<file path="config.mk">
export PLATFORM = asap7
export DESIGN_NAME = register_read_seq
export DESIGN_NICKNAME = d
export VERILOG_FILES = /design/src/rtl/register_read_seq.sv
export SDC_FILE = /design/constraint.sdc
export NUM_CORES = 1
export LEC_CHECK = 0
export BUFFER_PORTS_ARGS = -buffer_cell BUFx2_ASAP7_75t_R
export CORE_MARGIN = 1.5
export CORE_UTILIZATION = 53
export CORNER = TC
export CTS_BUF_LIST = BUFx2_ASAP7_75t_R BUFx4_ASAP7_75t_R BUFx8_ASAP7_75t_R
export CTS_CLUSTER_DIAMETER = 10
export DETAILED_ROUTE_END_ITERATION = 16
export PLACE_DENSITY_LB_ADDON = 0.08
export SLEW_MARGIN = 15
export SYNTH_ARGS = -nofsm -noshare
export SYNTH_HDL_FRONTEND = slang
export SYNTH_SLANG_ARGS = --single-unit
</file>
<file path="constraint.sdc">
# times in ps, capacitances in fF
create_clock -name clk -period 370 [get_ports clk]
set_input_delay 55.5 -clock clk [delete_from_list [all_inputs] [get_ports clk]]
set_output_delay 55.5 -clock clk [all_outputs]
set_load 5 [all_outputs]
</file>
<file path="src/rtl/register_read_seq.sv">
// Two-operand read sequencer for the 4x8 register stack: fetches source then
// destination into opa/opb, with same-cycle write forwarding from the write port.
module register_read_seq (
    input  logic       clk,
    input  logic       rst_n,
    input  logic       start,
    input  logic       one_op,
    input  logic [1:0] rs_sel,
    input  logic [1:0] rd_sel,
    input  logic [7:0] in_R0,
    input  logic [7:0] in_R1,
    input  logic [7:0] in_R2,
    input  logic [7:0] in_R3,
    input  logic       wr_en,
    input  logic [1:0] wr_addr,
    input  logic [7:0] wr_data,
    output logic [7:0] opa,
    output logic [7:0] opb,
    output logic       busy,
    output logic       done
);

    typedef enum logic [1:0] {IDLE, RD_A, RD_B, FIN} state_t;

    state_t     state, state_nxt;
    logic [1:0] rs_q, rd_q;
    logic       one_q;
    logic [1:0] rd_idx;
    logic [7:0] rd_val;

    // One shared read port: RD_B reads the destination, every other state the source.
    always_comb begin
        rd_idx = (state == RD_B) ? rd_q : rs_q;
        case (rd_idx)
            2'd0:    rd_val = in_R0;
            2'd1:    rd_val = in_R1;
            2'd2:    rd_val = in_R2;
            default: rd_val = in_R3;
        endcase
        if (wr_en && (wr_addr == rd_idx))
            rd_val = wr_data;
    end

    always_comb begin
        state_nxt = state;
        case (state)
            IDLE:    if (start) state_nxt = RD_A;
            RD_A:    state_nxt = one_q ? FIN : RD_B;
            RD_B:    state_nxt = FIN;
            default: state_nxt = IDLE;
        endcase
    end

    // busy/done are registered from the next state so they line up with it.
    always_ff @(posedge clk or negedge rst_n) begin
        if (!rst_n) begin
            state <= IDLE;
            rs_q  <= '0;
            rd_q  <= '0;
            one_q <= 1'b0;
            opa   <= '0;
            opb   <= '0;
            busy  <= 1'b0;
            done  <= 1'b0;
        end else begin
            state <= state_nxt;
            busy  <= (state_nxt != IDLE);
            done  <= (state_nxt == FIN);
            if (state == IDLE && start) begin
                rs_q  <= rs_sel;
                rd_q  <= rd_sel;
                one_q <= one_op;
            end
            case (state)
                RD_A:    opa <= rd_val;
                RD_B:    opb <= rd_val;
                FIN:     if (one_q) opb <= '0;
                default: ;
            endcase
        end
    end

endmodule

</file>
<file path="asap7_excerpts/config.mk">
# Some lines of asap7/config.mk
# A value set with ?= is a default, which the design's own settings replace.
export DONT_USE_CELLS          = *x1p*_ASAP7* *xp*_ASAP7*
export DONT_USE_CELLS          += SDF* ICG*
export PLACE_DENSITY ?= 0.60
export MIN_ROUTING_LAYER       ?= M2
export MIN_CLK_ROUTING_LAYER   ?= M4
export MAX_ROUTING_LAYER       ?= M7
</file>
<file path="asap7_excerpts/tech.lef">
# Some lines of asap7/lef/asap7_tech_1x_201209.lef
LAYER M1
  TYPE ROUTING ;
  DIRECTION VERTICAL ;
  PITCH 0.036 ;
  WIDTH 0.018 ;
END M1
LAYER M2
  TYPE ROUTING ;
  DIRECTION HORIZONTAL ;
  WIDTH 0.018 ;
  PITCH 0.045 0.036 ;
END M2
LAYER M3
  TYPE ROUTING ;
  DIRECTION VERTICAL ;
  PITCH 0.036 ;
  WIDTH 0.018 ;
END M3
LAYER M4
  TYPE ROUTING ;
  DIRECTION HORIZONTAL ;
  PITCH 0.048 ;
  WIDTH 0.024 ;
END M4
LAYER M5
  TYPE ROUTING ;
  DIRECTION VERTICAL ;
  PITCH 0.048 ;
  WIDTH 0.024 ;
END M5
LAYER M6
  TYPE ROUTING ;
  DIRECTION HORIZONTAL ;
  PITCH 0.064 ;
  WIDTH 0.032 ;
END M6
LAYER M7
  TYPE ROUTING ;
  DIRECTION VERTICAL ;
  PITCH 0.064 ;
  WIDTH 0.032 ;
  TYPE ROUTING ;
  DIRECTION VERTICAL ;
END M7
# Some lines of asap7/lef/asap7sc7p5t_28_R_1x_220121a.lef
SITE asap7sc7p5t
  CLASS CORE ;
  SIZE 0.054 BY 0.270 ;
END asap7sc7p5t
</file>
<file path="asap7_excerpts/setRC.tcl">
# Some lines of asap7/setRC.tcl
# Resistance in kohm and capacitance in fF, per um of wire. Final timing uses extracted values instead.
set_layer_rc -layer M2 -resistance 4.62311E-02 -capacitance 1.84542E-01
set_layer_rc -layer M3 -resistance 3.63251E-02 -capacitance 1.53955E-01
set_layer_rc -layer M4 -resistance 2.03083E-02 -capacitance 1.89434E-01
set_layer_rc -layer M5 -resistance 1.93005E-02 -capacitance 1.71593E-01
set_layer_rc -layer M6 -resistance 1.18619E-02 -capacitance 1.76146E-01
set_layer_rc -layer M7 -resistance 1.25311E-02 -capacitance 1.47030E-01
set_wire_rc -signal -resistance 3.23151E-02 -capacitance 1.73323E-01
set_wire_rc -clock -resistance 5.13971E-02 -capacitance 1.44549E-01
</file>
<file path="asap7_excerpts/cells.lib">
/* Excerpt of the cell library that the flow read, with its values unchanged. Cells: for some kinds
   of gate, the type with the most instances after synthesis of run 1. It also covers part of the
   worst setup path after synthesis of run 1. Delay tables are given for some arcs of that path, cut
   to the rows and columns near its slews and loads. Further tables are examples, with their first
   few index points only. Units and nominal conditions, the same in each file, are given once.
   Everything else is left out. */
/* asap7/lib/NLDM/asap7sc7p5t_AO_RVT_TT_nldm_211120.lib.gz */
library (asap7sc7p5t_AO_RVT_TT_nldm_211120) {
  delay_model : table_lookup;
  capacitive_load_unit (1,ff);
  leakage_power_unit : "1pW";
  time_unit : "1ps";
  voltage_unit : "1V";
  input_threshold_pct_fall : 50;
  input_threshold_pct_rise : 50;
  nom_temperature : 25;
  nom_voltage : 0.7;
  output_threshold_pct_fall : 50;
  output_threshold_pct_rise : 50;
  slew_lower_threshold_pct_fall : 10;
  slew_lower_threshold_pct_rise : 10;
  slew_upper_threshold_pct_fall : 90;
  slew_upper_threshold_pct_rise : 90;
  operating_conditions (PVT_0P7V_25C) {
    process : 1;
    temperature : 25;
    voltage : 0.7;
  }
  lu_table_template (delay_template_7x7_x1) {
    variable_1 : input_net_transition;
    variable_2 : total_output_net_capacitance;
  }
  cell (AOI211x1_ASAP7_75t_R) {
    area : 0.17496;
    pin (Y) {
      direction : output;
      function : "(!A1 * !B * !C) + (!A2 * !B * !C)";
      max_capacitance : 46.08;
      timing () {
        related_pin : "A2";
        timing_sense : negative_unate;
        timing_type : combinational;
        cell_rise (delay_template_7x7_x1) {
          index_1 ("10, 20, 40");
          index_2 ("2.88, 5.76, 11.52");
          values ( \
            "27.1934, 43.895, 77.1908", \
            "29.3555, 46.1201, 79.4515", \
            "33.2664, 50.1145, 83.4904" \
          );
        }
      }
    }
    pin (A1) {
      direction : input;
      capacitance : 0.821352;
    }
    pin (A2) {
      direction : input;
      capacitance : 0.905058;
    }
    pin (B) {
      direction : input;
      capacitance : 0.880672;
    }
    pin (C) {
      direction : input;
      capacitance : 0.96419;
    }
  }
  cell (AOI21x1_ASAP7_75t_R) {
    area : 0.11664;
    leakage_power () {
      value : 126.959;
    }
    pin (Y) {
      direction : output;
      function : "(!A1 * !B) + (!A2 * !B)";
      max_capacitance : 23.04;
    }
    pin (A1) {
      direction : input;
      capacitance : 1.11252;
    }
    pin (A2) {
      direction : input;
      capacitance : 0.963289;
    }
    pin (B) {
      direction : input;
      capacitance : 1.13437;
    }
  }
}
/* asap7/lib/NLDM/asap7sc7p5t_INVBUF_RVT_TT_nldm_220122.lib.gz */
library (asap7sc7p5t_INVBUF_RVT_TT_nldm_211120) {
  lu_table_template (delay_template_7x7_x1) {
    variable_1 : input_net_transition;
    variable_2 : total_output_net_capacitance;
  }
  cell (BUFx6f_ASAP7_75t_R) {
    area : 0.1458;
    pin (Y) {
      direction : output;
      function : "A";
      max_capacitance : 184.32;
      timing () {
        related_pin : "A";
        timing_sense : positive_unate;
        timing_type : combinational;
        cell_fall (delay_template_7x7_x1) {
          index_1 ("10, 20, 40");
          index_2 ("2.88, 5.76, 11.52");
          values ( \
            "17.6858, 19.9362, 23.7036", \
            "21.2604, 23.4789, 27.2467", \
            "27.2737, 29.6023, 33.501" \
          );
        }
      }
    }
    pin (A) {
      direction : input;
      capacitance : 1.20287;
    }
  }
  cell (INVx1_ASAP7_75t_R) {
    area : 0.04374;
    leakage_power () {
      value : 51.1588;
    }
    pin (Y) {
      direction : output;
      function : "!A";
      max_capacitance : 46.08;
    }
    pin (A) {
      direction : input;
      capacitance : 0.619928;
    }
  }
  cell (INVx2_ASAP7_75t_R) {
    area : 0.05832;
    pin (Y) {
      direction : output;
      function : "!A";
      max_capacitance : 92.16;
      timing () {
        related_pin : "A";
        timing_sense : negative_unate;
        timing_type : combinational;
        cell_fall (delay_template_7x7_x1) {
          index_1 ("40, 80");
          index_2 ("1.44, 2.88");
          values ( \
            "12.5998, 17.2747", \
            "16.4394, 22.9061" \
          );
        }
      }
    }
    pin (A) {
      direction : input;
      capacitance : 1.19281;
    }
  }
}
/* asap7/lib/NLDM/asap7sc7p5t_OA_RVT_TT_nldm_211120.lib.gz */
library (asap7sc7p5t_OA_RVT_TT_nldm_211120) {
  lu_table_template (delay_template_7x7_x1) {
    variable_1 : input_net_transition;
    variable_2 : total_output_net_capacitance;
  }
  power_lut_template (power_template_7x7_x1) {
    variable_1 : input_transition_time;
    variable_2 : total_output_net_capacitance;
  }
  cell (OA21x2_ASAP7_75t_R) {
    area : 0.10206;
    leakage_power () {
      value : 177.822;
    }
    pin (Y) {
      direction : output;
      function : "(A1 * B) + (A2 * B)";
      max_capacitance : 92.16;
      timing () {
        related_pin : "A1";
        timing_sense : positive_unate;
        timing_type : combinational;
        cell_fall (delay_template_7x7_x1) {
          index_1 ("10, 20, 40");
          index_2 ("1.44, 2.88");
          values ( \
            "25.1168, 28.5936", \
            "27.6404, 31.1131", \
            "32.2388, 35.7356" \
          );
        }
      }
      internal_power () {
        related_pin : "B";
        when : "(!A1 * A2)";
        rise_power (power_template_7x7_x1) {
          index_1 ("5, 10, 20");
          index_2 ("1.44, 2.88, 5.76");
          values ( \
            "0.171632, 0.179926, 0.188341", \
            "0.167973, 0.176017, 0.184647", \
            "0.163838, 0.167562, 0.176935" \
          );
        }
      }
    }
    pin (A1) {
      direction : input;
      capacitance : 0.554684;
    }
    pin (A2) {
      direction : input;
      capacitance : 0.584891;
    }
    pin (B) {
      direction : input;
      capacitance : 0.572654;
    }
  }
}
/* asap7/lib/NLDM/asap7sc7p5t_SEQ_RVT_TT_nldm_220123.lib */
library (asap7sc7p5t_SEQ_RVT_TT_nldm_220123) {
  lu_table_template (delay_template_7x7) {
    variable_1 : input_net_transition;
    variable_2 : total_output_net_capacitance;
  }
  power_lut_template (passive_power_template_7x1) {
    variable_1 : input_transition_time;
  }
  cell (DFFASRHQNx1_ASAP7_75t_R) {
    area : 0.37908;
    leakage_power () {
      value : 288.555;
    }
    pin (QN) {
      direction : output;
      function : "IQN";
      max_capacitance : 46.08;
      timing () {
        related_pin : "CLK";
        timing_sense : non_unate;
        timing_type : rising_edge;
        cell_rise (delay_template_7x7) {
          index_1 ("5, 10");
          index_2 ("2.88, 5.76");
          values ( \
            "65.0016, 79.1087", \
            "66.7304, 80.8384" \
          );
        }
      }
    }
    pin (CLK) {
      direction : input;
      capacitance : 0.462899;
      internal_power () {
        when : "(!D * !RESETN * !SETN * !QN)";
        rise_power (passive_power_template_7x1) {
          index_1 ("5, 10, 20");
          values ( \
            "0.267014, 0.264108, 0.259228" \
          );
        }
      }
    }
    pin (D) {
      direction : input;
      capacitance : 0.561679;
    }
    pin (RESETN) {
      direction : input;
      capacitance : 0.73979;
    }
    pin (SETN) {
      direction : input;
      capacitance : 1.07945;
    }
    ff (IQN,IQNN) {
      clear : "!SETN";
      clocked_on : "CLK";
      next_state : "!D";
      preset : "!RESETN";
    }
  }
}
/* asap7/lib/NLDM/asap7sc7p5t_SIMPLE_RVT_TT_nldm_211120.lib.gz */
library (asap7sc7p5t_SIMPLE_RVT_TT_nldm_211120) {
  lu_table_template (delay_template_7x7_x1) {
    variable_1 : input_net_transition;
    variable_2 : total_output_net_capacitance;
  }
  cell (OR4x1_ASAP7_75t_R) {
    area : 0.10206;
    pin (Y) {
      direction : output;
      function : "(A) + (B) + (C) + (D)";
      max_capacitance : 46.08;
      timing () {
        related_pin : "D";
        timing_sense : positive_unate;
        timing_type : combinational;
        cell_fall (delay_template_7x7_x1) {
          index_1 ("10, 20, 40");
          index_2 ("0.72, 1.44, 2.88");
          values ( \
            "37.6846, 41.7428, 48.3407", \
            "39.549, 43.6281, 50.2253", \
            "42.9612, 47.0284, 53.5922" \
          );
        }
      }
    }
    pin (A) {
      direction : input;
      capacitance : 0.596175;
    }
    pin (B) {
      direction : input;
      capacitance : 0.551855;
    }
    pin (C) {
      direction : input;
      capacitance : 0.547777;
    }
    pin (D) {
      direction : input;
      capacitance : 0.567232;
    }
  }
}
</file>
-- Cells and area after synthesis of run 1, for the excerpt's cell types
- instances and area (cell ; number ; total area (um^2)):
    DFFASRHQNx1 ; 25 ; 9.477
    OA21x2 ; 20 ; 2.041
    INVx1 ; 20 ; 0.875
    AOI21x1 ; 17 ; 1.983
    AOI211x1 ; 9 ; 1.575
    INVx2 ; 2 ; 0.117
    BUFx6f ; 1 ; 0.146
    OR4x1 ; 1 ; 0.102
    other types (16) ; 88 ; 8.529
    all cells ; 183 ; 24.844

-- Worst setup path after synthesis of run 1, arc by arc
No wires, ideal clock.
- path kind: register -> register
- clock arrival at the launching flip-flop: 0.0 ps
- arc by arc (cell ; pins ; edges ; input slew (ps) ; fanout ; load (fF) ; arc delay (ps)):
    DFFASRHQNx1 ; CLK to QN ; rise to rise ; 0.0 ; 5 ; 3.46 ; 66.1
    INVx2 ; A to Y ; rise to fall ; 44.1 ; 4 ; 2.60 ; 16.9
    OA21x2 ; A1 to Y ; fall to fall ; 18.6 ; 1 ; 1.20 ; 26.7
    BUFx6f ; A to Y ; fall to fall ; 11.6 ; 10 ; 6.58 ; 21.0
    OR4x1 ; D to Y ; fall to fall ; 12.2 ; 2 ; 1.76 ; 43.6
    AOI211x1 ; A2 to Y ; fall to rise ; 21.3 ; 10 ; 6.45 ; 50.4
    OR2x2 ; B to Y ; rise to rise ; 90.3 ; 8 ; 3.90 ; 43.3
    OA211x2 ; A1 to Y ; rise to rise ; 23.4 ; 1 ; 0.56 ; 28.9
- data arrival time: 297.0 ps
- required time: 350.4 ps
- setup slack: 53.4 ps

==> results_dict.tcl, run 1 <==
set metrics [dict create \
    status "complete, no violations" \
    synth_cells 183 \
    fin_crit_ps 341.6 \
    power_uw 645.1 \
    powerDensity_nw_per_um2 20140 \
    placedCellCount 316 \
    yosys.area.top_type "DFFASRHQNx1" \
    drt-m2-wl_um 207 \
    dr_wl_m4_um 91 \
    critPathMaxFanout 17 \
    firstDrtPassIters 4 \
    synth-seq-cells 25 \
    setup_tns_ps 0 \
    grt_max_degree 26 \
    crit_type "reg -> reg" \
    vias 2000 \
    wl_per_cell_um 1.775 \
    via_per_inst 6.250 \
    syn_avg_cell_area_um2 0.1358 \
    yosys-top-cells-area "DFFASRHQNx1 (38%), OA21x2 (8.2%), AOI21x1 (8.0%), AOI211x1 (6.3%), NOR2x1 (4.9%)" \
    yosys_warnings 1 \
    grt_use_total 0.07090 \
    setup_violations 0 \
    synthesis.area_um2 24.84 \
    wl_m3_um 245 \
    gp_congestion 0.5196 \
    dr.first_iter.drc_count 21 \
    overflow 0 \
    synthArstFlopShare 1.000 \
    ctsHoldBuffers 0 \
    drc_errors 0 \
    grt_first_pass_wirelength_um 904 \
    die_y_um 9.846 \
    h-tree-depth 1 \
    design.portCount 69 \
    grt_pass1_vias 1868 \
    required_ps 402 \
    ys.flop_type "DFFASRHQNx1" \
    maxCapViolations 0 \
    min_path_type "in -> async" \
    rsz0062_at_grt "no" \
    routed_wl_um 568 \
    syn_to_final_growth_pct 28.93 \
    ys_types 24 \
    synth_top_area_frac 0.3815 \
    ys_top_cells_by_count "DFFASRHQNx1 (25), INVx1 (20), OA21x2 (20)" \
    tritoncts "built" \
    drv_slew 0 \
    ys_seq_area_frac 0.3815 \
    place_ws_ps 37.47 \
    worst_slew_pin_slew_ps 113.6 \
    cts_buffers 3 \
    ir_drop_uv 3925 \
    clockRootBuffer "BUFx2" \
    fin_skew_ps 5.678 \
    n_antenna_cell 0 \
    fin_hold_ws_ps 11.49 \
    fmax_ghz 2.927 \
    fin_cells 320 \
    arrival_ps 374 \
    startpoint_type "flip-flop" \
    drive_above_1_share 0.4191 \
    path_clk_slew_ps 42 \
    hold_viol 0 \
    period_share 0.9233 \
    nets 324 \
    post_cts_resized 0 \
    cp-end-kind "flip-flop" \
    start_util 0.5635 \
    drtAntennaViolNets 0 \
    slew-limit-headroom 0.6451 \
    insertion_delay_ps 50 \
    rows 24 \
    numPortBuffers 68 \
    cts_setup_buffers 0 \
    leakage_uw 0.02017 \
    fp.dieW_um 9.846 \
    clockBufferDepth 2 \
    core_area_um2 44.09 \
    yosysMostFrequentCell "DFFASRHQNx1" \
    dieArea_um2 96.94 \
    fin_ws_ps 28.36 \
    dp.final_hpwl_um 476.6 \
    clock-sinks 25 \
]
-- cells in the final DEF, fill, tap and decap left out, drive strengths merged, types with 9 or more instances in the layout --
cell / instances
TIEHI: 25
AOI21: 17
NOR2: 15
AO21: 13
INV: 22
OR3: 9
OA21: 20
BUF: 78
AND3: 11
DFFASRHQN: 25
AOI211: 9
-- kinds of logic (layout without fill, tap and decap cells) --
family | after synthesis | in the layout | synth area share
AOI/OAI and AO/OA | 78 | 78 | 0.3744
other | 1 | 25 | 0.001761
and+or+nand+nor | 44 | 44 | 0.1608
buffers and inverters | 35 | 100 | 0.08157
DFF | 25 | 25 | 0.3815
-- path summary, 6_finish.rpt --
kind	start	endpoint	cells after the start	slack [ps]
worst max-delay path	state[1]$_DFF_PN0_	opb[7]$_DFFE_PN0P_	8	28
worst min-delay path	rst_n	rd_q[1]$_DFFE_PN0P_	1	11
worst max register to register	state[1]$_DFF_PN0_	opb[7]$_DFFE_PN0P_	8	28
worst min register to register	one_q$_DFFE_PN0P_	done$_DFF_PN0_	1	67
max in group asynchronous	rst_n	opa[1]$_DFFE_PN0P_	1	326
min in group clk	rd_sel[0]	rd_q[0]$_DFFE_PN0P_	2	17
-- per-stage QoR --
step                        util  area [um^2]
after global placement    0.7199        31.74
final                     0.7265        32.03
after floorplan                -        25.89
after detailed placement  0.7199        31.74
after CTS                 0.7265        32.03
after global routing      0.7265        32.03
-- layer usage --
metal | GRT usage | vias up | part of all wire
M1 | - | 800 | -
M2 | 0.1560 | 1015 | 0.36
M3 | 0.1281 | 158 | 0.43
M4 | 0.04218 | 27 | 0.16
M5 | 0.02182 | 0 | 0.042
M6 | 0 | 0 | 0
M7 | 0 | - | 0
-- worst max-delay path, cell delays in order (launching register included) --
cell and delay (ps):
DFFASRHQNx1 81, INVx2 32, AND3x1 32, BUFx3 34, NOR2x1 15, BUFx3 38, AOI211x1 32, AOI21x1 21
AO221x1 34
-- registers in the layout (all words and copies together) (netlist names) --
name / count
done: 1
opb: 8
opa: 8
rs_q: 2
one_q: 1
busy: 1
rd_q: 2
state: 2
-- report_power, final --
part	switching, uW	total [uW]	internal [uW]
clock network	23.5	34.6	11.1
registers	23.9	162	138
logic	266	449	183
total	313	645	332
-- area by class of cell --
cell class              instances  area, um^2
tie cells                      25       1.094
well taps                      48       1.400
repair buffers                 74       5.482
clock buffers                   4      0.2916
inverters                      22      0.9914
multi-input cells             122       13.30
flip-flops and latches         25       9.477
fillers                       269       12.06
Note: power is estimated with default switching activity, not from simulation.
==> inputs of run 2 (changes only) <==
--- a/config.mk
+++ b/config.mk
@@ -7,12 +7,12 @@
 export LEC_CHECK = 0
 export BUFFER_PORTS_ARGS = -buffer_cell BUFx2_ASAP7_75t_R
 export CORE_MARGIN = 1.5
-export CORE_UTILIZATION = 53
+export CORE_UTILIZATION = 30
 export CORNER = TC
 export CTS_BUF_LIST = BUFx2_ASAP7_75t_R BUFx4_ASAP7_75t_R BUFx8_ASAP7_75t_R
 export CTS_CLUSTER_DIAMETER = 10
 export DETAILED_ROUTE_END_ITERATION = 16
-export PLACE_DENSITY_LB_ADDON = 0.08
+export PLACE_DENSITY = 0.65
 export SLEW_MARGIN = 15
 export SYNTH_ARGS = -nofsm -noshare
 export SYNTH_HDL_FRONTEND = slang
==> run 2 against run 1 <==
Critical path depth stayed put. Register-to-register slack better by 16 ps. Count of clock-buffer cells in the layout is 1 lower. Final area is 2.0% higher. Die area is 51% higher. Sequential power hardly changed. Sequential share of layout area is 0.57 points lower. Clock skew is 3.0 ps lower. Highest routed layer unchanged. Largest cell class unchanged. Hold slack worse by 0.76 ps.
==> results_dict.tcl, run 2 (synthesized netlist as in run 1, its figures left out) <==
set metrics [dict create \
    status "complete, no violations" \
    vias 2062 \
    drv_slew 0 \
    final_common_cell "BUFx2" \
    cp-end-kind "flip-flop" \
    ctsHoldBuffers 0 \
    cts_buffers 3 \
    powerDensity_nw_per_um2 20000 \
    tritoncts "built" \
    fillers 429 \
    crit_top_cell "BUFx3" \
    startpoint_type "flip-flop" \
    firstDrtPassIters 3 \
    fin_skew_ps 2.638 \
    largestRegisters "opa (8), opb (8)" \
    drc_errors 0 \
    drtAntennaViolNets 0 \
    post_cts_resized 0 \
    period_share 0.8814 \
    rows 33 \
    clock-sinks 25 \
    nets 325 \
    fin_crit_ps 326.1 \
    setup_tns_ps 0 \
    drt-m2-wl_um 227 \
    numPortBuffers 68 \
    wl_per_cell_um 1.841 \
    critPathMaxStageDelay_ps 74 \
    grt_use_total 0.05242 \
    slew-limit-headroom 0.6584 \
    dieArea_um2 146.4 \
    leakage_uw 0.02031 \
    slowest_stage "DFFASRHQNx1" \
    via_per_inst 6.083 \
    worst_slew_pin_slew_ps 109.3 \
    fin_ws_ps 43.87 \
    clockRootBuffer "BUFx2" \
    fmax_ghz 3.066 \
    dr_wl_m4_um 101 \
    critPathMaxFanout 18 \
    grt_max_degree 26 \
    crit_chain "INVx2, AND3x1, BUFx3, NOR2x1, BUFx3, AOI211x1, AOI21x1, AO221x1" \
    insertion_delay_ps 50 \
    wl_m3_um 264 \
    path_clk_slew_ps 48 \
    place_ws_ps 51.32 \
    ir_drop_uv 4866 \
    arrival_ps 363 \
    dr.first_iter.drc_count 49 \
    core_area_um2 80.83 \
    grt_pass1_vias 1941 \
    setup_violations 0 \
    gp_congestion 0.5580 \
    cts_setup_buffers 0 \
    drive_above_1_share 0.4212 \
    final_cell_mix "BUFx2 (71), DFFASRHQNx1 (25), TIEHIx1 (25)" \
    grt_first_pass_wirelength_um 1001 \
    crit_type "reg -> reg" \
    die_y_um 12.10 \
    routed_wl_um 624 \
    min_path_type "in -> async" \
    maxCapViolations 0 \
    rsz0062_at_grt "no" \
    overflow 0 \
    clockBufferDepth 2 \
    n_antenna_cell 0 \
    design.portCount 69 \
    fp.dieW_um 12.10 \
    hold_viol 0 \
    syn_to_final_growth_pct 31.46 \
    h-tree-depth 1 \
    dp.final_hpwl_um 510.2 \
    required_ps 406 \
    start_util 0.3074 \
]
[run 2: cell types whose count changed in the layout (fill, tap and decap cells not counted), sizes merged]
cell  delta
INV      +1
[run 2: path summary, 6_finish.rpt]
kind	cells past startpoint	start	to	slack (ps)
setup / recovery	8	state[1]$_DFF_PN0_	opb[0]$_DFFE_PN0P_	44
hold / removal	1	rst_n	opa[5]$_DFFE_PN0P_	11
setup reg to reg	8	state[1]$_DFF_PN0_	opb[0]$_DFFE_PN0P_	44
hold reg to reg	1	one_q$_DFFE_PN0P_	done$_DFF_PN0_	70
max in group asynchronous	1	rst_n	state[0]$_DFF_PN0_	329
min in group clk	2	one_op	one_q$_DFFE_PN0P_	17
[run 2: final cells by class]
cell class | instances | area (um^2) | share of cell area
tie cells | 25 | 1.094 | 0.03348
multi-input cells | 122 | 13.30 | 0.4071
repair buffers | 75 | 5.570 | 0.1705
well taps | 66 | 1.925 | 0.05893
clock buffers | 3 | 0.2187 | 0.006696
flip-flops and latches | 25 | 9.477 | 0.2902
inverters | 22 | 0.9914 | 0.03036
clock inverters | 1 | 0.08748 | 0.002679
[run 2: routing by layer]
layer,share of wire,up-vias,GRT usage
M5,0.050,0,0.01993
M7,0,-,0
M2,0.36,1056,0.1196
M1,-,802,-
M4,0.16,29,0.02930
M3,0.42,175,0.09011
M6,0,0,0
[run 2: critical path: cells and delay by family (launching register included)]
| kind | cells | cell delay (ps) |
|---|---|---|
| AND/OR/NAND/NOR | 2 | 43 |
| flip-flops | 1 | 74 |
| AO/OA/AOI/OAI | 3 | 88 |
| buffers and inverters | 3 | 98 |
[run 2: stage by stage]
step	area [um^2]	hold WS, ps	power [uW]	cells	util
3_5_place_dp	32.35	72.30	623.0	335	0.4003
2_1_floorplan	25.89	34.34	549.1	207	-
3_3_place_gp	32.35	70.28	620.3	335	0.4003
4_1_cts	32.66	12.10	657.8	339	0.4040
5_1_grt	32.66	11.15	684.7	339	0.4040
6_report	32.66	10.74	653.1	339	0.4040
[run 2: where the power goes]
part	total, uW	switching, uW	internal [uW]
sequential	161	23.0	138
clock	35.9	26.1	9.82
combinational	457	271	185
total	653	321	333
==> inputs of run 3 (changes only) <==
--- a/config.mk
+++ b/config.mk
@@ -12,7 +12,7 @@
 export CTS_BUF_LIST = BUFx2_ASAP7_75t_R BUFx4_ASAP7_75t_R BUFx8_ASAP7_75t_R
 export CTS_CLUSTER_DIAMETER = 10
 export DETAILED_ROUTE_END_ITERATION = 16
-export PLACE_DENSITY = 0.65
+export RECOVER_POWER = 100
 export SLEW_MARGIN = 15
 export SYNTH_ARGS = -nofsm -noshare
 export SYNTH_HDL_FRONTEND = slang
==> run 3 against run 2 <==
Non-clock buffer count stayed put. Largest cell class unchanged. Largest power group unchanged. Wire length is 3.4% higher. Clock power is 2% lower. Combinational power hardly changed. Core utilization is 0.054 points lower. Register-to-register slack worse by 24 ps. Sequential share of layout area hardly changed. Hold slack better by 1.3 ps. Critical path depth is 2 lower.
==> results_dict.tcl, run 3 (synthesized netlist as in run 1, its figures left out) <==
set metrics [dict create \
    status "complete, no violations" \
    core_area_um2 80.83 \
    period_share 0.9473 \
    startpoint_type "flip-flop" \
    fp.dieW_um 12.10 \
    ctsHoldBuffers 0 \
    syn_to_final_growth_pct 31.28 \
    h-tree-depth 1 \
    nets 325 \
    overflow 0 \
    dieArea_um2 146.4 \
    crit_type "reg -> reg" \
    clockRootBuffer "BUFx2" \
    drv_slew 0 \
    worst_slew_pin_slew_ps 154.0 \
    fin_cells 339 \
    cts_buffers 3 \
    drc_errors 0 \
    leakage_uw 0.02021 \
    drive_above_1_share 0.4212 \
    firstDrtPassIters 2 \
    wl_per_cell_um 1.903 \
    fin_crit_ps 350.5 \
    cp-end-kind "flip-flop" \
    gp_congestion 0.5312 \
    post_cts_resized 0 \
    rsz0062_at_grt "no" \
    fmax_ghz 2.853 \
    tritoncts "built" \
    clockBufferDepth 2 \
    clock-sinks 25 \
    placedCellCount 335 \
    fin_skew_ps 3.772 \
    largestRegisters "opa (8), opb (8)" \
    grt_max_degree 26 \
    dp.final_hpwl_um 520.7 \
    insertion_delay_ps 50 \
    min_path_type "in -> async" \
    design.portCount 69 \
    path_clk_slew_ps 44 \
    r2r_start "state[1]$_DFF_PN0_" \
    arrival_ps 386 \
    grt_use_total 0.05359 \
    start_util 0.3074 \
    cts_setup_buffers 0 \
    vias 2094 \
    required_ps 405 \
    rows 33 \
    drtAntennaViolNets 0 \
    setup_tns_ps 0 \
    rr_worst_depth 6 \
    dr.first_iter.drc_count 60 \
    grt_pass1_vias 2010 \
    hold_viol 0 \
    slew-limit-headroom 0.5189 \
    powerDensity_nw_per_um2 20020 \
    routed_wl_um 645 \
    setup_violations 0 \
    die_y_um 12.10 \
    n_antenna_cell 0 \
    final_cell_mix "BUFx2 (74), DFFASRHQNx1 (25), TIEHIx1 (25)" \
    via_per_inst 6.177 \
    fillers 451 \
    ir_drop_uv 4994 \
    maxCapViolations 0 \
    critPathMaxFanout 16 \
    final_common_cell "BUFx2" \
    reg2reg_to "opb[7]$_DFFE_PN0P_" \
    grt_first_pass_wirelength_um 1036 \
    r2r_slack_ps 20 \
    numPortBuffers 68 \
]
[run 3: routing by layer]
layer / wire, um / track usage / share of wire / vias up
M7: 0 / 0 / 0 / -
M6: 0 / 0 / 0 / 0
M5: 35 / 0.02104 / 0.054 / 0
M4: 77 / 0.02285 / 0.12 / 29
M3: 254 / 0.08888 / 0.39 / 152
M2: 277 / 0.1319 / 0.43 / 1111
M1: - / - / - / 802
[run 3: per-stage QoR]
| step | hold WS [ps] | util | instance area [um^2] | worst slack [ps] | power (uW) |
|---|---|---|---|---|---|
| 2_1_floorplan | 34.34 | - | 25.89 | 53.40 | 549.1 |
| 3_3_place_gp | 69.64 | 0.4003 | 32.35 | 29.47 | 622.0 |
| 3_5_place_dp | 70.98 | 0.4003 | 32.35 | 25.87 | 624.1 |
| 4_1_cts | 15.19 | 0.4039 | 32.64 | 18.57 | 657.1 |
| 5_1_grt | 13.74 | 0.4035 | 32.62 | 1.784 | 682.3 |
| 6_report | 12.02 | 0.4035 | 32.62 | 19.50 | 652.8 |
[run 3: how the worst max path moves through the flow]
| stage | from | endpoint | slack (ps) | depth (start not counted) |
|---|---|---|---|---|
| 2_1_floorplan | state[0]$_DFF_PN0_ | opa[0]$_DFFE_PN0P_ | 53 | 7 |
| 3_3_place_gp | state[1]$_DFF_PN0_ | opb[2]$_DFFE_PN0P_ | 29 | 6 |
| 3_5_place_dp | state[1]$_DFF_PN0_ | opb[7]$_DFFE_PN0P_ | 26 | 6 |
| 4_1_cts | state[1]$_DFF_PN0_ | opb[7]$_DFFE_PN0P_ | 19 | 6 |
| 5_1_grt | state[1]$_DFF_PN0_ | opb[7]$_DFFE_PN0P_ | 2 | 6 |
| 6_report | state[1]$_DFF_PN0_ | opb[7]$_DFFE_PN0P_ | 20 | 6 |
[run 3: critical path, stage by stage (launching register included)]
cell	delay, ps
DFFASRHQNx1	78
INVx2	13
AND3x1	42
NOR2x1	85
AOI211x1	49
AOI21x1	28
AO221x1	35
[run 3: final cells by class]
class	instances	area (um^2)	share of cell area
tie cells	25	1.094	0.03353
multi-input cells	122	13.30	0.4077
well taps	66	1.925	0.05901
inverters	22	0.9914	0.03040
repair buffers	75	5.540	0.1699
flip-flops and latches	25	9.477	0.2906
clock buffers	4	0.2916	0.008941
[run 3: power breakdown]
| part | leakage, uW | internal, uW | switching [uW] |
|---|---|---|---|
| sequential | 0.00440 | 138 | 24.3 |
| clock | 0.000273 | 11.1 | 24.1 |
| combinational | 0.0155 | 183 | 272 |
